<file path="src/rtl/pll_seq_pkg.sv">
// PLL reset sequencer shared types.
// State encoding and small decode helpers.
package pll_seq_pkg;

    localparam logic [2:0] ENC_RST_PLL   = 3'd0;
    localparam logic [2:0] ENC_WAIT_LOCK = 3'd1;
    localparam logic [2:0] ENC_STABLE    = 3'd2;
    localparam logic [2:0] ENC_RUN       = 3'd3;
    localparam logic [2:0] ENC_FAULT     = 3'd4;

    typedef enum logic [2:0] {
        RST_PLL   = ENC_RST_PLL,
        WAIT_LOCK = ENC_WAIT_LOCK,
        STABLE    = ENC_STABLE,
        RUN       = ENC_RUN,
        FAULT     = ENC_FAULT
    } state_t;

    // PLL RESETB is held low while (re)starting and while parked in FAULT.
    function automatic logic holds_pll_reset(state_t s);
        return (s == RST_PLL) || (s == FAULT);
    endfunction

endpackage

</file>
<file path="src/rtl/pll_reset_sequencer_if.sv">
// PLL reset sequencer status/control bundle.
// master = sequencer side, slave = board/PLL side.
interface pll_reset_sequencer_if;

    logic       pll_locked;
    logic       restart;
    logic       pll_resetb;
    logic       sys_reset;
    logic       ready;
    logic       fault;
    logic [1:0] retry_count;
    logic [7:0] loss_count;

    modport master (
        input  pll_locked,
        input  restart,
        output pll_resetb,
        output sys_reset,
        output ready,
        output fault,
        output retry_count,
        output loss_count
    );

    modport slave (
        output pll_locked,
        output restart,
        input  pll_resetb,
        input  sys_reset,
        input  ready,
        input  fault,
        input  retry_count,
        input  loss_count
    );

endinterface

</file>
<file path="src/rtl/sync_2ff.sv">
// Single-bit two-flop synchroniser.
// Used for asynchronous status inputs such as PLL LOCK.
module sync_2ff (
    input  logic clk,
    input  logic rst,
    input  logic d,
    output logic q
);

    logic meta;

    // Two back-to-back flops give metastability a full cycle to settle.
    always_ff @(posedge clk) begin
        if (rst) begin
            meta <= 1'b0;
            q    <= 1'b0;
        end else begin
            meta <= d;
            q    <= meta;
        end
    end

endmodule

</file>
<file path="src/rtl/pll_reset_sequencer.sv">
// SB_PLL40 bring-up sequencer on the 12 MHz reference clock.
// Pulses RESETB, waits/qualifies LOCK, then releases sys_reset.
module pll_reset_sequencer #(
    parameter int unsigned RST_CYCLES    = 16,
    parameter int unsigned LOCK_TIMEOUT  = 12000,
    parameter int unsigned STABLE_CYCLES = 1200,
    parameter int unsigned MAX_RETRIES   = 3,
    parameter int unsigned CNT_W         = 16
) (
    input logic clock_in,
    input logic reset,
    pll_reset_sequencer_if.master bus
);

    import pll_seq_pkg::*;

    localparam logic [CNT_W-1:0] RST_LAST     = CNT_W'(RST_CYCLES - 1);
    localparam logic [CNT_W-1:0] TIMEOUT_LAST = CNT_W'(LOCK_TIMEOUT - 1);
    localparam logic [CNT_W-1:0] STABLE_LAST  = CNT_W'(STABLE_CYCLES - 1);
    localparam logic [1:0]       RETRY_LIMIT  = 2'(MAX_RETRIES);

    logic             lk;
    state_t           state_q, state_d;
    logic [CNT_W-1:0] cnt_q, cnt_d;
    logic [1:0]       retry_q, retry_d, retry_inc;
    logic [7:0]       loss_q, loss_d;
    logic             resetb_q, sys_reset_q, ready_q, fault_q;

    sync_2ff u_lock_sync (
        .clk (clock_in),
        .rst (reset),
        .d   (bus.pll_locked),
        .q   (lk)
    );

    assign retry_inc = (retry_q == 2'd3) ? 2'd3 : retry_q + 2'd1;

    // Next state, shared counter and event counters; restart beats any state event.
    always_comb begin
        state_d = state_q;
        cnt_d   = cnt_q;
        retry_d = retry_q;
        loss_d  = loss_q;
        if (bus.restart) begin
            state_d = RST_PLL;
            cnt_d   = '0;
            retry_d = '0;
        end else begin
            unique case (state_q)
                RST_PLL: begin
                    if (cnt_q == RST_LAST) begin
                        state_d = WAIT_LOCK;
                        cnt_d   = '0;
                    end else begin
                        cnt_d = cnt_q + 1'b1;
                    end
                end
                WAIT_LOCK: begin
                    if (lk) begin
                        state_d = STABLE;
                        cnt_d   = '0;
                    end else if (cnt_q == TIMEOUT_LAST) begin
                        retry_d = retry_inc;
                        cnt_d   = '0;
                        state_d = (retry_inc == RETRY_LIMIT) ? FAULT : RST_PLL;
                    end else begin
                        cnt_d = cnt_q + 1'b1;
                    end
                end
                STABLE: begin
                    if (!lk) begin
                        state_d = WAIT_LOCK;
                        cnt_d   = '0;
                    end else if (cnt_q == STABLE_LAST) begin
                        state_d = RUN;
                        cnt_d   = '0;
                    end else begin
                        cnt_d = cnt_q + 1'b1;
                    end
                end
                RUN: begin
                    if (!lk) begin
                        state_d = RST_PLL;
                        cnt_d   = '0;
                        retry_d = '0;
                        loss_d  = (loss_q == 8'hFF) ? loss_q : loss_q + 8'd1;
                    end
                end
                FAULT: begin
                    state_d = FAULT;
                end
                default: begin
                    state_d = RST_PLL;
                    cnt_d   = '0;
                end
            endcase
        end
    end

    // State, counter and event-count registers.
    always_ff @(posedge clock_in) begin
        if (reset) begin
            state_q <= RST_PLL;
            cnt_q   <= '0;
            retry_q <= '0;
            loss_q  <= '0;
        end else begin
            state_q <= state_d;
            cnt_q   <= cnt_d;
            retry_q <= retry_d;
            loss_q  <= loss_d;
        end
    end

    // Outputs decoded from the next state so they line up with the state itself.
    always_ff @(posedge clock_in) begin
        if (reset) begin
            resetb_q    <= 1'b0;
            sys_reset_q <= 1'b1;
            ready_q     <= 1'b0;
            fault_q     <= 1'b0;
        end else begin
            resetb_q    <= !holds_pll_reset(state_d);
            sys_reset_q <= (state_d != RUN);
            ready_q     <= (state_d == RUN);
            fault_q     <= (state_d == FAULT);
        end
    end

    assign bus.pll_resetb  = resetb_q;
    assign bus.sys_reset   = sys_reset_q;
    assign bus.ready       = ready_q;
    assign bus.fault       = fault_q;
    assign bus.retry_count = retry_q;
    assign bus.loss_count  = loss_q;

endmodule

</file>
<file path="src/flat_wrapper.sv">
// flat-port wrapper written by rule: the top's interface ports become plain ports
module pll_reset_sequencer_flat import pll_seq_pkg::*;
#(
    parameter int unsigned RST_CYCLES    = 16,
    parameter int unsigned LOCK_TIMEOUT  = 12000,
    parameter int unsigned STABLE_CYCLES = 1200,
    parameter int unsigned MAX_RETRIES   = 3,
    parameter int unsigned CNT_W         = 16
)
  (clock_in, reset, bus_pll_locked, bus_restart, bus_pll_resetb, bus_sys_reset, bus_ready, bus_fault, bus_retry_count, bus_loss_count);
  pll_reset_sequencer_if bus_i ();
  input logic clock_in;
  input logic reset;
  input wire logic [$bits(bus_i.pll_locked)-1:0] bus_pll_locked;
  input wire logic [$bits(bus_i.restart)-1:0] bus_restart;
  output wire logic [$bits(bus_i.pll_resetb)-1:0] bus_pll_resetb;
  output wire logic [$bits(bus_i.sys_reset)-1:0] bus_sys_reset;
  output wire logic [$bits(bus_i.ready)-1:0] bus_ready;
  output wire logic [$bits(bus_i.fault)-1:0] bus_fault;
  output wire logic [$bits(bus_i.retry_count)-1:0] bus_retry_count;
  output wire logic [$bits(bus_i.loss_count)-1:0] bus_loss_count;
  assign bus_i.pll_locked = bus_pll_locked;
  assign bus_i.restart = bus_restart;
  assign bus_pll_resetb = bus_i.pll_resetb;
  assign bus_sys_reset = bus_i.sys_reset;
  assign bus_ready = bus_i.ready;
  assign bus_fault = bus_i.fault;
  assign bus_retry_count = bus_i.retry_count;
  assign bus_loss_count = bus_i.loss_count;
  pll_reset_sequencer #(.RST_CYCLES(RST_CYCLES), .LOCK_TIMEOUT(LOCK_TIMEOUT), .STABLE_CYCLES(STABLE_CYCLES), .MAX_RETRIES(MAX_RETRIES), .CNT_W(CNT_W)) u_core (.clock_in(clock_in), .reset(reset), .bus(bus_i));
endmodule
</file>
<file path="config.mk">
export PLATFORM = asap7
export DESIGN_NAME = pll_reset_sequencer_flat
export DESIGN_NICKNAME = d
export VERILOG_FILES = /design/src/rtl/pll_seq_pkg.sv /design/src/rtl/pll_reset_sequencer_if.sv /design/src/rtl/sync_2ff.sv /design/src/rtl/pll_reset_sequencer.sv /design/src/flat_wrapper.sv
export SDC_FILE = /design/constraint.sdc
export NUM_CORES = 1
export LEC_CHECK = 0
export BUFFER_PORTS_ARGS = -buffer_cell BUFx2_ASAP7_75t_R
export CAP_MARGIN = 20
export CORE_MARGIN = 1.2
export CORE_UTILIZATION = 40
export CORNER = BC
export CTS_BUF_LIST = BUFx8_ASAP7_75t_R
export DETAILED_ROUTE_END_ITERATION = 16
export GPL_ROUTABILITY_DRIVEN = 0
export REMOVE_ABC_BUFFERS = 1
export SLEW_MARGIN = 20
export SYNTH_ARGS = -nofsm -noshare
export SYNTH_HDL_FRONTEND = slang
export SYNTH_SLANG_ARGS = --single-unit
</file>
<file path="constraint.sdc">
# times in ps, capacitances in fF
create_clock -name clock_in -period 197 [get_ports clock_in]
set_clock_uncertainty 10 [all_clocks]
set_input_delay 39.4 -clock clock_in [delete_from_list [all_inputs] [get_ports clock_in]]
set_output_delay 39.4 -clock clock_in [all_outputs]
set_load 1 [all_outputs]
</file>
==> impl_summary.log, run 1 <==
[metrics] result of the run: finished with violations
[metrics] failing checks: negative setup slack
[metrics] Unique masters post-synth: 29
[metrics] antenna cells: 0
[metrics] largest net degree at the start of global routing: 12
[metrics] internal power: roughly 0.4 mW
[metrics] netlist area before placement: 26.0 sq um
[metrics] synth warn: 1
[metrics] worst min path class: primary input to register
[metrics] # IOs: 18
[metrics] Avg Cell Area, Syn: approximately 0.13 sq um
[metrics] I/O Buffers: 17
[metrics] cell family contributing the most delay on the critical path: simple AND/OR/NAND/NOR gates
[metrics] number of global-route vias before repair: approximately 2k
[metrics] fraction of final layout cells sized beyond drive strength 1: 0.472
[metrics] share of power burned in combinational logic: 0.031
[metrics] power per unit of standard cell area: 14600 nW/um^2
[metrics] most frequent cells in the layout: BUFx3 (46), DFFHQNx1 (32), INVx1 (30)
[metrics] number of cells on the worst hold path: 2
[metrics] highest layer used for signal routing: M5
[metrics] routed length on M2: around 220 microns
[metrics] cell breakdown of the critical path: OR4x1 -> OR5x1 -> AND3x2 -> OR4x2 -> AND3x2
[metrics] number of register bits inferred by synthesis: 34
[metrics] CTS Buf Count: 5
[metrics] R2R Path Start: u_core.cnt_q[4]
[metrics] clock-pin slew on the worst setup and hold paths: 12 ps
[metrics] count of mapped cells out of synthesis: a little over 200
[metrics] Net Switching: roughly 0.11 mW
[metrics] critical path startpoint: u_core.cnt_q[4]
[metrics] Initial Util: 0.415
[metrics] maximum clock rate: ~4.8 GHz
[metrics] total routed wirelength: 512 microns
[metrics] Required @ worst endpoint: approximately 220 ps
[metrics] final hold violation count: 0
[metrics] worst r2r path cells: 5
[metrics] most frequent standard cell in the layout excluding fill and tap cells: BUFx3
[metrics] wire length on M3: approximately 250 microns
[metrics] TritonCTS clock tree: built
[metrics] time the worst path needs with I/O delays and setup: approximately 210 ps
[metrics] wire length of the first global-routing pass: 855 microns
[metrics] fraction of power consumed by the clock network: 0.441
[metrics] sequential power share: 0.528
[metrics] part of the Yosys area used for sequential elements: 0.381
[metrics] Core Box Area: about 63 sq um
[metrics] Layout Area Growth over Synthesis: 31.4%
[metrics] Final Hold Slack: between 2 and 3 ps
[metrics] Routed WL per cell: roughly 1.6 microns
[metrics] total negative slack for setup checks: -168 ps
[metrics] Final Net Count: 274
[metrics] CTS hold repair buffers: 0
[metrics] pre-CTS setup slack: -19.9 ps
[metrics] worst endpoint data arrival time: 231 ps
[metrics] fill cell total of the finished layout: between 300 and 400
[metrics] die extent in y: approximately 10 microns
[metrics] global-route total usage across every layer: 0.0599
[metrics] most numerous cell on the critical path: AND3x2
[metrics] reg2reg setup slack: -12 ps
[metrics] end point of the worst hold path: u_core.u_lock_sync.q
[metrics] number of max-slew violations in the final report: 0
[metrics] Switching Share: 0.219
[metrics] max-cap violation count: 0
[metrics] endpoint of the most critical register-to-register path: u_core.cnt_q[1]
[metrics] count of clock tree sinks: 34
[metrics] area enclosed by the die boundary: between 100 and 150 sq um
[metrics] Bufs on Longest Clock Path: 2
[metrics] Final setup violation count: 20
[metrics] detailed-route via count: between 1.5k and 2k
[metrics] critical path startpoint category: register
[metrics] Clock H-tree levels: 2
[metrics] endpoint kind of the worst setup timing path: register
[metrics] Leak Pwr: approximately 26 nW
[metrics] Final Util: 0.546
[metrics] aggregate global routing overflow: 0
[metrics] RSZ-0062 raised after global routing: yes
[metrics] number of detailed-routing iterations run before antenna repair: 3
[metrics] Cells after DPL: ~320
[metrics] die span in x: around 10 microns
[metrics] wire length on M4: about 30 microns
[metrics] worst path buffer plus inverter count: 0
[metrics] highest cell delay on the worst timing path: 47 ps
[metrics] number of non-filler instances in the completed layout: between 300 and 400
[metrics] number of DRC violations after detailed routing: 0
[metrics] antenna-violating nets left: 0
[metrics] Worst slew margin: 0.867
[metrics] Detailed Place HPWL: around 390 microns
[metrics] CP Depth: 5
[metrics] placement row count: 29
[metrics] startpoint of the worst hold path: reset
[metrics] CTS Root Buffer Type: BUFx8
[metrics] Final period util: 1.06
[metrics] Clock Latency Late Sink: about 36 ps
[metrics] slowest library cell on the worst path: DFFHQNx1
[metrics] worst-case vdd ir drop: 3.48 mV
[metrics] highest fanout seen on the critical path: 7
[metrics] Final WS setup: -11.8 ps
[metrics] Crit Path Category: register to register
[metrics] Worst Tran Pin Value: ~43 ps
[metrics] DRC marker count from the first detailed-route iteration: 38
[metrics] via density per instance: 6.06
## per-stage QoR
step / area, sq um / power (mW)
floorplan: 25.5 / 0.280
global placement: 32.4 / 0.286
detailed placement: 32.4 / 0.286
CTS: 34.0 / 0.502
global route: 34.2 / 0.510
finish: 34.2 / 0.499
## worst max path at each step
stage	to	slack, ps
2_1_floorplan	u_core.cnt_q[14]	-31
3_5_place_dp	u_core.cnt_q[15]	-20
4_1_cts	u_core.cnt_q[15]	-9
5_1_grt	u_core.cnt_q[15]	-15
6_report	u_core.cnt_q[1]	-12
3_3_place_gp	u_core.cnt_q[15]	-19
## cell type report
| cell class | count | area, sq um | share of cell area |
|---|---|---|---|
| multi-input cells | 133 | 14.5 | 0.426 |
| clock buffers | 5 | 0.875 | 0.0256 |
| repair buffers | 65 | 5.55 | 0.163 |
| clock inverters | 3 | 0.190 | 0.00555 |
| well taps | 58 | 1.69 | 0.0495 |
| inverters | 31 | 1.37 | 0.0401 |
| flip-flops and latches | 34 | 9.94 | 0.291 |
## Yosys cell counts (all sizes together)
library cell  count  area share
AND2              7       0.024
AND3             21       0.076
AND4             11       0.044
AND5              5       0.022
AO21              5       0.017
AO221             1      0.0056
AOI21             4       0.018
AOI211            1      0.0067
BUF               6       0.020
DFFHQN           34        0.38
INV              31       0.052
NAND2             6       0.020
NAND3             1      0.0062
NOR2             11       0.037
NOR3              1      0.0062
OA21              5       0.020
OA211             4       0.018
OA31              2       0.017
OAI21             4       0.018
OR2               5       0.017
OR3              12       0.040
OR4               8       0.032
OR5               5       0.022
XNOR2            10       0.062
XOR2              3       0.019
## power by group through the flow
| stage | Sequential, mW | Combinational, mW | Clock [mW] |
|---|---|---|---|
| 3_5_place_dp | 0.271 | 0.0146 | 0 |
| 2_1_floorplan | 0.271 | 0.00851 | 0 |
| 5_1_grt | 0.263 | 0.0164 | 0.230 |
| 4_1_cts | 0.263 | 0.0157 | 0.223 |
| 3_3_place_gp | 0.271 | 0.0146 | 0 |
| 6_report | 0.263 | 0.0155 | 0.220 |
## logic make-up after synthesis
logic type,Yosys count,synth area share
XOR/XNOR,13,0.0802
buffers and inverters,37,0.0718
flip-flops,34,0.381
AND/OR/NAND/NOR,93,0.347
AO/OA/AOI/OAI,26,0.119
## routing by layer
layer	vias to the layer above	global-route usage
M7	-	0
M6	0	0
M5	0	0.0163
M4	17	0.0208
M3	76	0.122
M2	1056	0.130
M1	846	-
## flip-flops by register name, summed over array words and instances (netlist names)
register                 flops
u_core.bus.pll_resetb        1
u_core.cnt_q                16
u_core.bus.ready             1
u_core.u_lock_sync.q         1
u_core.bus.sys_reset         1
u_core.bus.retry_count       2
u_core.bus.loss_count        8
u_core.state_q               3
u_core.u_lock_sync.meta      1
## timing repair
action	4_1_cts	5_1_grt
resized for setup	4	3
setup buffers	3	1
setup endpoints to repair	22	22
pin swaps	11	9
cloned	1	0
Note: power is estimated with default switching activity, not from simulation.
==> run 2: changes to the inputs <==
CTS_CLUSTER_SIZE = 10   (was unset)
HOLD_SLACK_MARGIN = 6.0   (was unset)
==> run 2 against run 1 <==
  * The flow still finishes with violations (negative setup slack)
  * Sequential power is essentially flat
  * Die area is the same
  * Wire length grew 0.39%
  * Count of clock-buffer cells in the layout is the same
  * Flip-flop and latch count is the same
  * Sequential share of layout area shrank 0.12 points
  * Global-route usage is essentially flat
  * Critical endpoint unchanged
  * Highest routed layer unchanged
==> impl_summary.log, run 2 (synthesis gave the netlist of run 1 again) <==
[metrics] result of the run: finished with violations
[metrics] failing checks: negative setup slack
[metrics] highest cell delay on the worst timing path: 47 ps (about the same)
[metrics] most frequent cells in the layout: BUFx3 (46), DFFHQNx1 (32), INVx1 (30)
[metrics] most numerous cell on the critical path: AND3x2
[metrics] number of global-route vias before repair: 1966 (+0.61%)
[metrics] wire length on M4: 31 microns (+3.3%)
[metrics] Final WS setup: -13.3 ps (-1.55 ps)
[metrics] Clock Latency Late Sink: 37 ps (about the same)
[metrics] aggregate global routing overflow: 0 (unchanged)
[metrics] time the worst path needs with I/O delays and setup: 210 ps (+1.55 ps)
[metrics] die span in x: 10.5 microns (unchanged)
[metrics] antenna cells: 0 (unchanged)
[metrics] Worst Tran Pin Value: 44.5 ps (+1.81 ps)
[metrics] number of max-slew violations in the final report: 0 (unchanged)
[metrics] area of all placed cells without fillers: 34.3 sq um (+0.43%)
[metrics] fraction of final layout cells sized beyond drive strength 1: 0.476 (+0.00387)
[metrics] slowest library cell on the worst path: DFFHQNx1
[metrics] count of clock tree sinks: 34 (unchanged)
[metrics] largest net degree at the start of global routing: 12 (unchanged)
[metrics] worst-case vdd ir drop: 3.46 mV (-0.30%)
[metrics] detailed-route via count: 1991 (-0.20%)
[metrics] power per unit of standard cell area: 14600 nW/um^2 (-0.31%)
[metrics] Worst slew margin: 0.861 (-0.00565)
[metrics] most frequent standard cell in the layout excluding fill and tap cells: BUFx3
[metrics] critical path startpoint category: register
[metrics] wire length of the first global-routing pass: 857 microns (+0.23%)
[metrics] Final Net Count: 276 (+0.73%)
[metrics] Detailed Place HPWL: 389 microns (unchanged)
[metrics] antenna-violating nets left: 0 (unchanged)
[metrics] routed length on M2: 221 microns (+0.45%)
[metrics] Crit Path Category: register to register
[metrics] area after detailed placement: 32.4 sq um (unchanged)
[metrics] wire length on M3: 251 microns (unchanged)
[metrics] highest fanout seen on the critical path: 7 (unchanged)
[metrics] Largest Register: u_core.cnt_q
[metrics] CTS Buf Count: 5 (unchanged)
[metrics] Final period util: 1.07 (+0.00787)
[metrics] Core Box Area: 62.6 sq um (unchanged)
[metrics] DRC marker count from the first detailed-route iteration: 31 (-18%)
[metrics] number of detailed-routing iterations run before antenna repair: 3 (unchanged)
[metrics] max reg flops: 16 (unchanged)
[metrics] CTS Root Buffer Type: BUFx8
[metrics] area enclosed by the die boundary: 109 sq um (unchanged)
[metrics] TritonCTS clock tree: built
[metrics] maximum clock rate: 4.75 GHz (-0.74%)
[metrics] worst min path class: primary input to register
[metrics] endpoint kind of the worst setup timing path: register
[metrics] via density per instance: 6.02 (-0.80%)
[metrics] die extent in y: 10.5 microns (unchanged)
[metrics] worst r2r path cells: 5 (unchanged)
[metrics] R2R Path Start: u_core.cnt_q[4]
[metrics] final hold violation count: 0 (unchanged)
[metrics] Routed WL per cell: 1.55 microns (-0.22%)
[metrics] global-route total usage across every layer: 0.0600 (+0.000129)
[metrics] Clock H-tree levels: 2 (unchanged)
[metrics] Required @ worst endpoint: 219 ps (about the same)
[metrics] RSZ-0062 raised after global routing: yes
[metrics] cell breakdown of the critical path: OR4x1 -> OR5x1 -> AND3x2 -> OR4x2 -> AND3x2
[metrics] I/O Buffers: 17 (unchanged)
[metrics] number of DRC violations after detailed routing: 0 (unchanged)
[metrics] # IOs: 18 (unchanged)
[metrics] clock-pin slew on the worst setup and hold paths: 12 ps (about the same)
[metrics] highest layer used for signal routing: M5
[metrics] Bufs on Longest Clock Path: 2 (unchanged)
[metrics] number of cells on the worst hold path: 3 (+1)
[metrics] Initial Util: 0.415 (unchanged)
[metrics] Leak Pwr: 25.8 nW (+0.34%)
[metrics] Layout Area Growth over Synthesis: 32.0%
[metrics] worst endpoint data arrival time: 232 ps (about the same)
[metrics] fill cell total of the finished layout: 334 (+0.30%)
[metrics] critical path startpoint: u_core.cnt_q[4]
[metrics] pre-CTS setup slack: -19.9 ps (unchanged)
[metrics] placement row count: 29 (unchanged)
[metrics] Final setup violation count: 19 (-5.0%)
[metrics] startpoint of the worst hold path: reset
[metrics] total routed wirelength: 514 microns (+0.39%)
[metrics] max-cap violation count: 0 (unchanged)
-- run 2: final timing paths --
kind,endpoint,slack (ps)
worst max-delay path,u_core.cnt_q[1],-13
worst max register to register,u_core.cnt_q[1],-13
worst min-delay path,u_core.u_lock_sync.q,14
worst min register to register,u_core.u_lock_sync.q,24
-- run 2: through the flow --
step | TNS, ps | utilization | hold WS, ps | cells | power, mW
after floorplan | -446 | - | 22.4 | 197 | 0.280
after global placement | -332 | 0.517 | 23.1 | 316 | 0.286
after detailed placement | -335 | 0.517 | 23.7 | 316 | 0.286
after CTS | -135 | 0.546 | 13.8 | 330 | 0.503
after global routing | -223 | 0.548 | 14.2 | 331 | 0.511
final | -188 | 0.548 | 14.0 | 331 | 0.499
-- run 2: what timing repair did --
action	in CTS	in global routing
setup endpoints to repair	22	22
setup buffers	3	1
pin swaps	11	9
gates resized for setup	4	3
hold buffers	2	0
gates cloned	1	0
hold endpoints to repair	2	0
-- run 2: cell type report --
class	instances	area, sq um	share of cell area
multi-input cells	133	14.5	0.424
flip-flops and latches	34	9.94	0.290
repair buffers	67	5.70	0.166
well taps	58	1.69	0.0493
inverters	31	1.37	0.0399
clock buffers	5	0.875	0.0255
clock inverters	3	0.190	0.00552
-- run 2: per-layer routing --
metal | vias up | GRT usage
M1 | 850 | -
M2 | 1050 | 0.130
M3 | 74 | 0.123
M4 | 17 | 0.0208
M5 | 0 | 0.0163
M6 | 0 | 0
M7 | - | 0
-- run 2: report_power, final --
group / internal, mW / switching [mW]
clock: 0.121 / 0.0991
combinational: 0.00768 / 0.00872
sequential: 0.262 / 0.00117
-- run 2: critical path: cells and delay by family, from the launching register on --
kind	cells	cell delay, ps
flip-flops	1	47
AND/OR/NAND/NOR	5	148
==> run 3: changes to the inputs <==
clock period = 187 ps   (was 197 ps; I/O delays follow)
==> run 3 against run 2 <==
  * The run still ends with negative setup slack unresolved
  * Hold slack worse by 1.8 ps
  * Setup slack worse by 6.5 ps
  * Sequential power is 5% higher
  * Register-to-register slack worse by 7 ps
  * Global-route usage is 0.12 points higher
  * Fmax is 1.7% higher
  * Clock power is 12% higher
  * Via count is 5.5% higher
  * Combinational power is 9% higher
  * Non-clock buffer count is 4 higher
==> impl_summary.log, run 3 (synthesis gave the netlist of run 1 again) <==
[metrics] Worst slew margin: 0.869 (+0.00816)
[metrics] fill cell total of the finished layout: 336 (+0.60%)
[metrics] largest net degree at the start of global routing: 15 (+3)
[metrics] TritonCTS clock tree: built
[metrics] Detailed Place HPWL: 381 microns (-2.0%)
[metrics] Final setup violation count: 22 (+3)
[metrics] Final Net Count: 280 (+1.4%)
[metrics] Routed WL per cell: 1.58 microns (+1.7%)
[metrics] endpoint kind of the worst setup timing path: register
[metrics] highest fanout seen on the critical path: 7 (unchanged)
[metrics] DRC marker count from the first detailed-route iteration: 15 (-52%)
[metrics] Initial Util: 0.415 (unchanged)
[metrics] number of global-route vias before repair: 1925 (-2.1%)
[metrics] total routed wirelength: 529 microns (+2.9%)
[metrics] maximum clock rate: 4.83 GHz (+1.7%)
[metrics] time the worst path needs with I/O delays and setup: 207 ps (-3.49 ps)
[metrics] routed length on M2: 227 microns (+2.7%)
[metrics] wire length on M3: 248 microns (-1.2%)
[metrics] sequential power share: 0.511 (-0.016)
[metrics] clock-pin slew on the worst setup and hold paths: 11 ps (about the same)
[metrics] Clock Latency Late Sink: 36 ps (about the same)
[metrics] Net Switching: 0.110 mW (+1.2%)
[metrics] RSZ-0062 raised after global routing: yes
[metrics] Bufs on Longest Clock Path: 2 (unchanged)
[metrics] number of non-filler instances in the completed layout: 335 (+1.2%)
[metrics] Largest Register: u_core.cnt_q
[metrics] placement row count: 29 (unchanged)
[metrics] Final WS setup: -19.8 ps (-6.51 ps)
[metrics] Cells after DPL: 318 (+0.63%)
[metrics] wire length on M4: 37 microns (+19%)
[metrics] max reg flops: 16 (unchanged)
[metrics] Final period util: 1.11 (+0.0384)
[metrics] fraction of final layout cells sized beyond drive strength 1: 0.487 (+0.0112)
[metrics] Clock H-tree levels: 2 (unchanged)
[metrics] critical path startpoint category: register
[metrics] I/O Buffers: 17 (unchanged)
[metrics] aggregate global routing overflow: 0 (unchanged)
[metrics] Required @ worst endpoint: 208 ps (-11 ps)
[metrics] die extent in y: 10.5 microns (unchanged)
[metrics] worst-case vdd ir drop: 3.88 mV (+12%)
[metrics] Leak Pwr: 26.2 nW (+1.5%)
[metrics] most frequent standard cell in the layout excluding fill and tap cells: BUFx3
[metrics] number of detailed-routing iterations run before antenna repair: 2 (-1)
[metrics] worst endpoint data arrival time: 228 ps (-4 ps)
[metrics] max-cap violation count: 0 (unchanged)
[metrics] failing checks: negative setup slack
[metrics] share of power burned in combinational logic: 0.033 (about the same)
[metrics] antenna cells: 0 (unchanged)
[metrics] fraction of power consumed by the clock network: 0.456 (+0.016)
[metrics] number of DRC violations after detailed routing: 0 (unchanged)
[metrics] wire length of the first global-routing pass: 870 microns (+1.5%)
[metrics] Layout Area Growth over Synthesis: 34.2%
[metrics] Crit Path Category: register to register
[metrics] Final Hold Slack: 12.1 ps (-1.84 ps)
[metrics] # IOs: 18 (unchanged)
[metrics] number of max-slew violations in the final report: 0 (unchanged)
[metrics] total negative slack for setup checks: -346 ps (-159 ps)
[metrics] Core Box Area: 62.6 sq um (unchanged)
[metrics] Worst Tran Pin Value: 41.9 ps (-2.61 ps)
[metrics] CTS Buf Count: 5 (unchanged)
[metrics] area after detailed placement: 32.5 sq um (+0.36%)
[metrics] CTS Root Buffer Type: BUFx8
[metrics] area enclosed by the die boundary: 109 sq um (unchanged)
[metrics] antenna-violating nets left: 0 (unchanged)
[metrics] global-route total usage across every layer: 0.0611 (+0.00117)
[metrics] most frequent cells in the layout: BUFx3 (51), DFFHQNx1 (32), INVx1 (30)
[metrics] worst min path class: primary input to register
[metrics] pre-CTS setup slack: -30.6 ps (-10.6 ps)
[metrics] final hold violation count: 0 (unchanged)
[metrics] result of the run: finished with violations
[metrics] area of all placed cells without fillers: 34.9 sq um (+1.7%)
[metrics] via density per instance: 6.27 (+4.3%)
[metrics] count of clock tree sinks: 34 (unchanged)
[metrics] detailed-route via count: 2101 (+5.5%)
[metrics] internal power: 0.432 mW (+11%)
[metrics] power per unit of standard cell area: 15600 nW/um^2 (+6.9%)
[metrics] Switching Share: 0.203 (-0.0151)
[metrics] die span in x: 10.5 microns (unchanged)
-- run 3: cell types whose count changed in the layout (fill, tap and decap cells not counted), sizes merged --
| cell | change |
|---|---|
| BUF | +5 |
| INV | -1 |
-- run 3: per-layer routing --
| metal | track usage | vias to the layer above | share of wire |
|---|---|---|---|
| M4 | 0.0197 | 20 | 0.070 |
| M3 | 0.115 | 103 | 0.47 |
| M5 | 0.0220 | 0 | 0.028 |
| M1 | - | 858 | - |
| M6 | 0 | 0 | 0 |
| M7 | 0 | - | 0 |
| M2 | 0.141 | 1120 | 0.43 |
-- run 3: layout make-up --
class	count	area (sq um)	area share
clock buffer	6	1.05	0.0301
clock inverter	2	0.102	0.00293
inverter	31	1.39	0.0397
multi-input combinational	133	14.7	0.422
sequential	34	9.94	0.285
tap	58	1.69	0.0485
timing repair buffer	71	5.99	0.172
-- run 3: per-stage QoR --
stage | power, mW | util
2_1_floorplan | 0.295 | -
3_3_place_gp | 0.302 | 0.519
3_5_place_dp | 0.302 | 0.519
4_1_cts | 0.546 | 0.551
5_1_grt | 0.556 | 0.557
6_report | 0.543 | 0.557
-- run 3: final timing paths --
path / from / to / slack [ps] / cells past startpoint
max reg2reg: u_core.cnt_q[4] / u_core.cnt_q[13] / -20 / 5
min: reset / u_core.u_lock_sync.q / 12 / 3
max: u_core.cnt_q[4] / u_core.cnt_q[13] / -20 / 5
min reg2reg: u_core.u_lock_sync.meta / u_core.u_lock_sync.q / 24 / 1
-- run 3: repair_timing --
action                     in CTS  in global routing
hold endpoints to repair        2                  0
setup buffers                   4                  2
setup endpoints to repair      28                 24
resized for setup               7                  2
cloned                          1                  0
hold buffers                    2                  0
pin swaps                       9                  8
-- run 3: worst max-delay path, cell delays in order, from the launching register on --
cell and delay [ps]:
DFFHQNx1 46, OR4x1 28, OR5x1 37, AND3x2 20, OR4x2 41, AND4x2 18
-- run 3: power groups by stage --
stage / clock, mW / sequential, mW / combinational [mW]
after global placement: 0 / 0.286 / 0.0160
after global routing: 0.260 / 0.277 / 0.0189
after floorplan: 0 / 0.286 / 0.00897
after detailed placement: 0 / 0.286 / 0.0161
after CTS: 0.250 / 0.277 / 0.0180
final: 0.247 / 0.277 / 0.0179
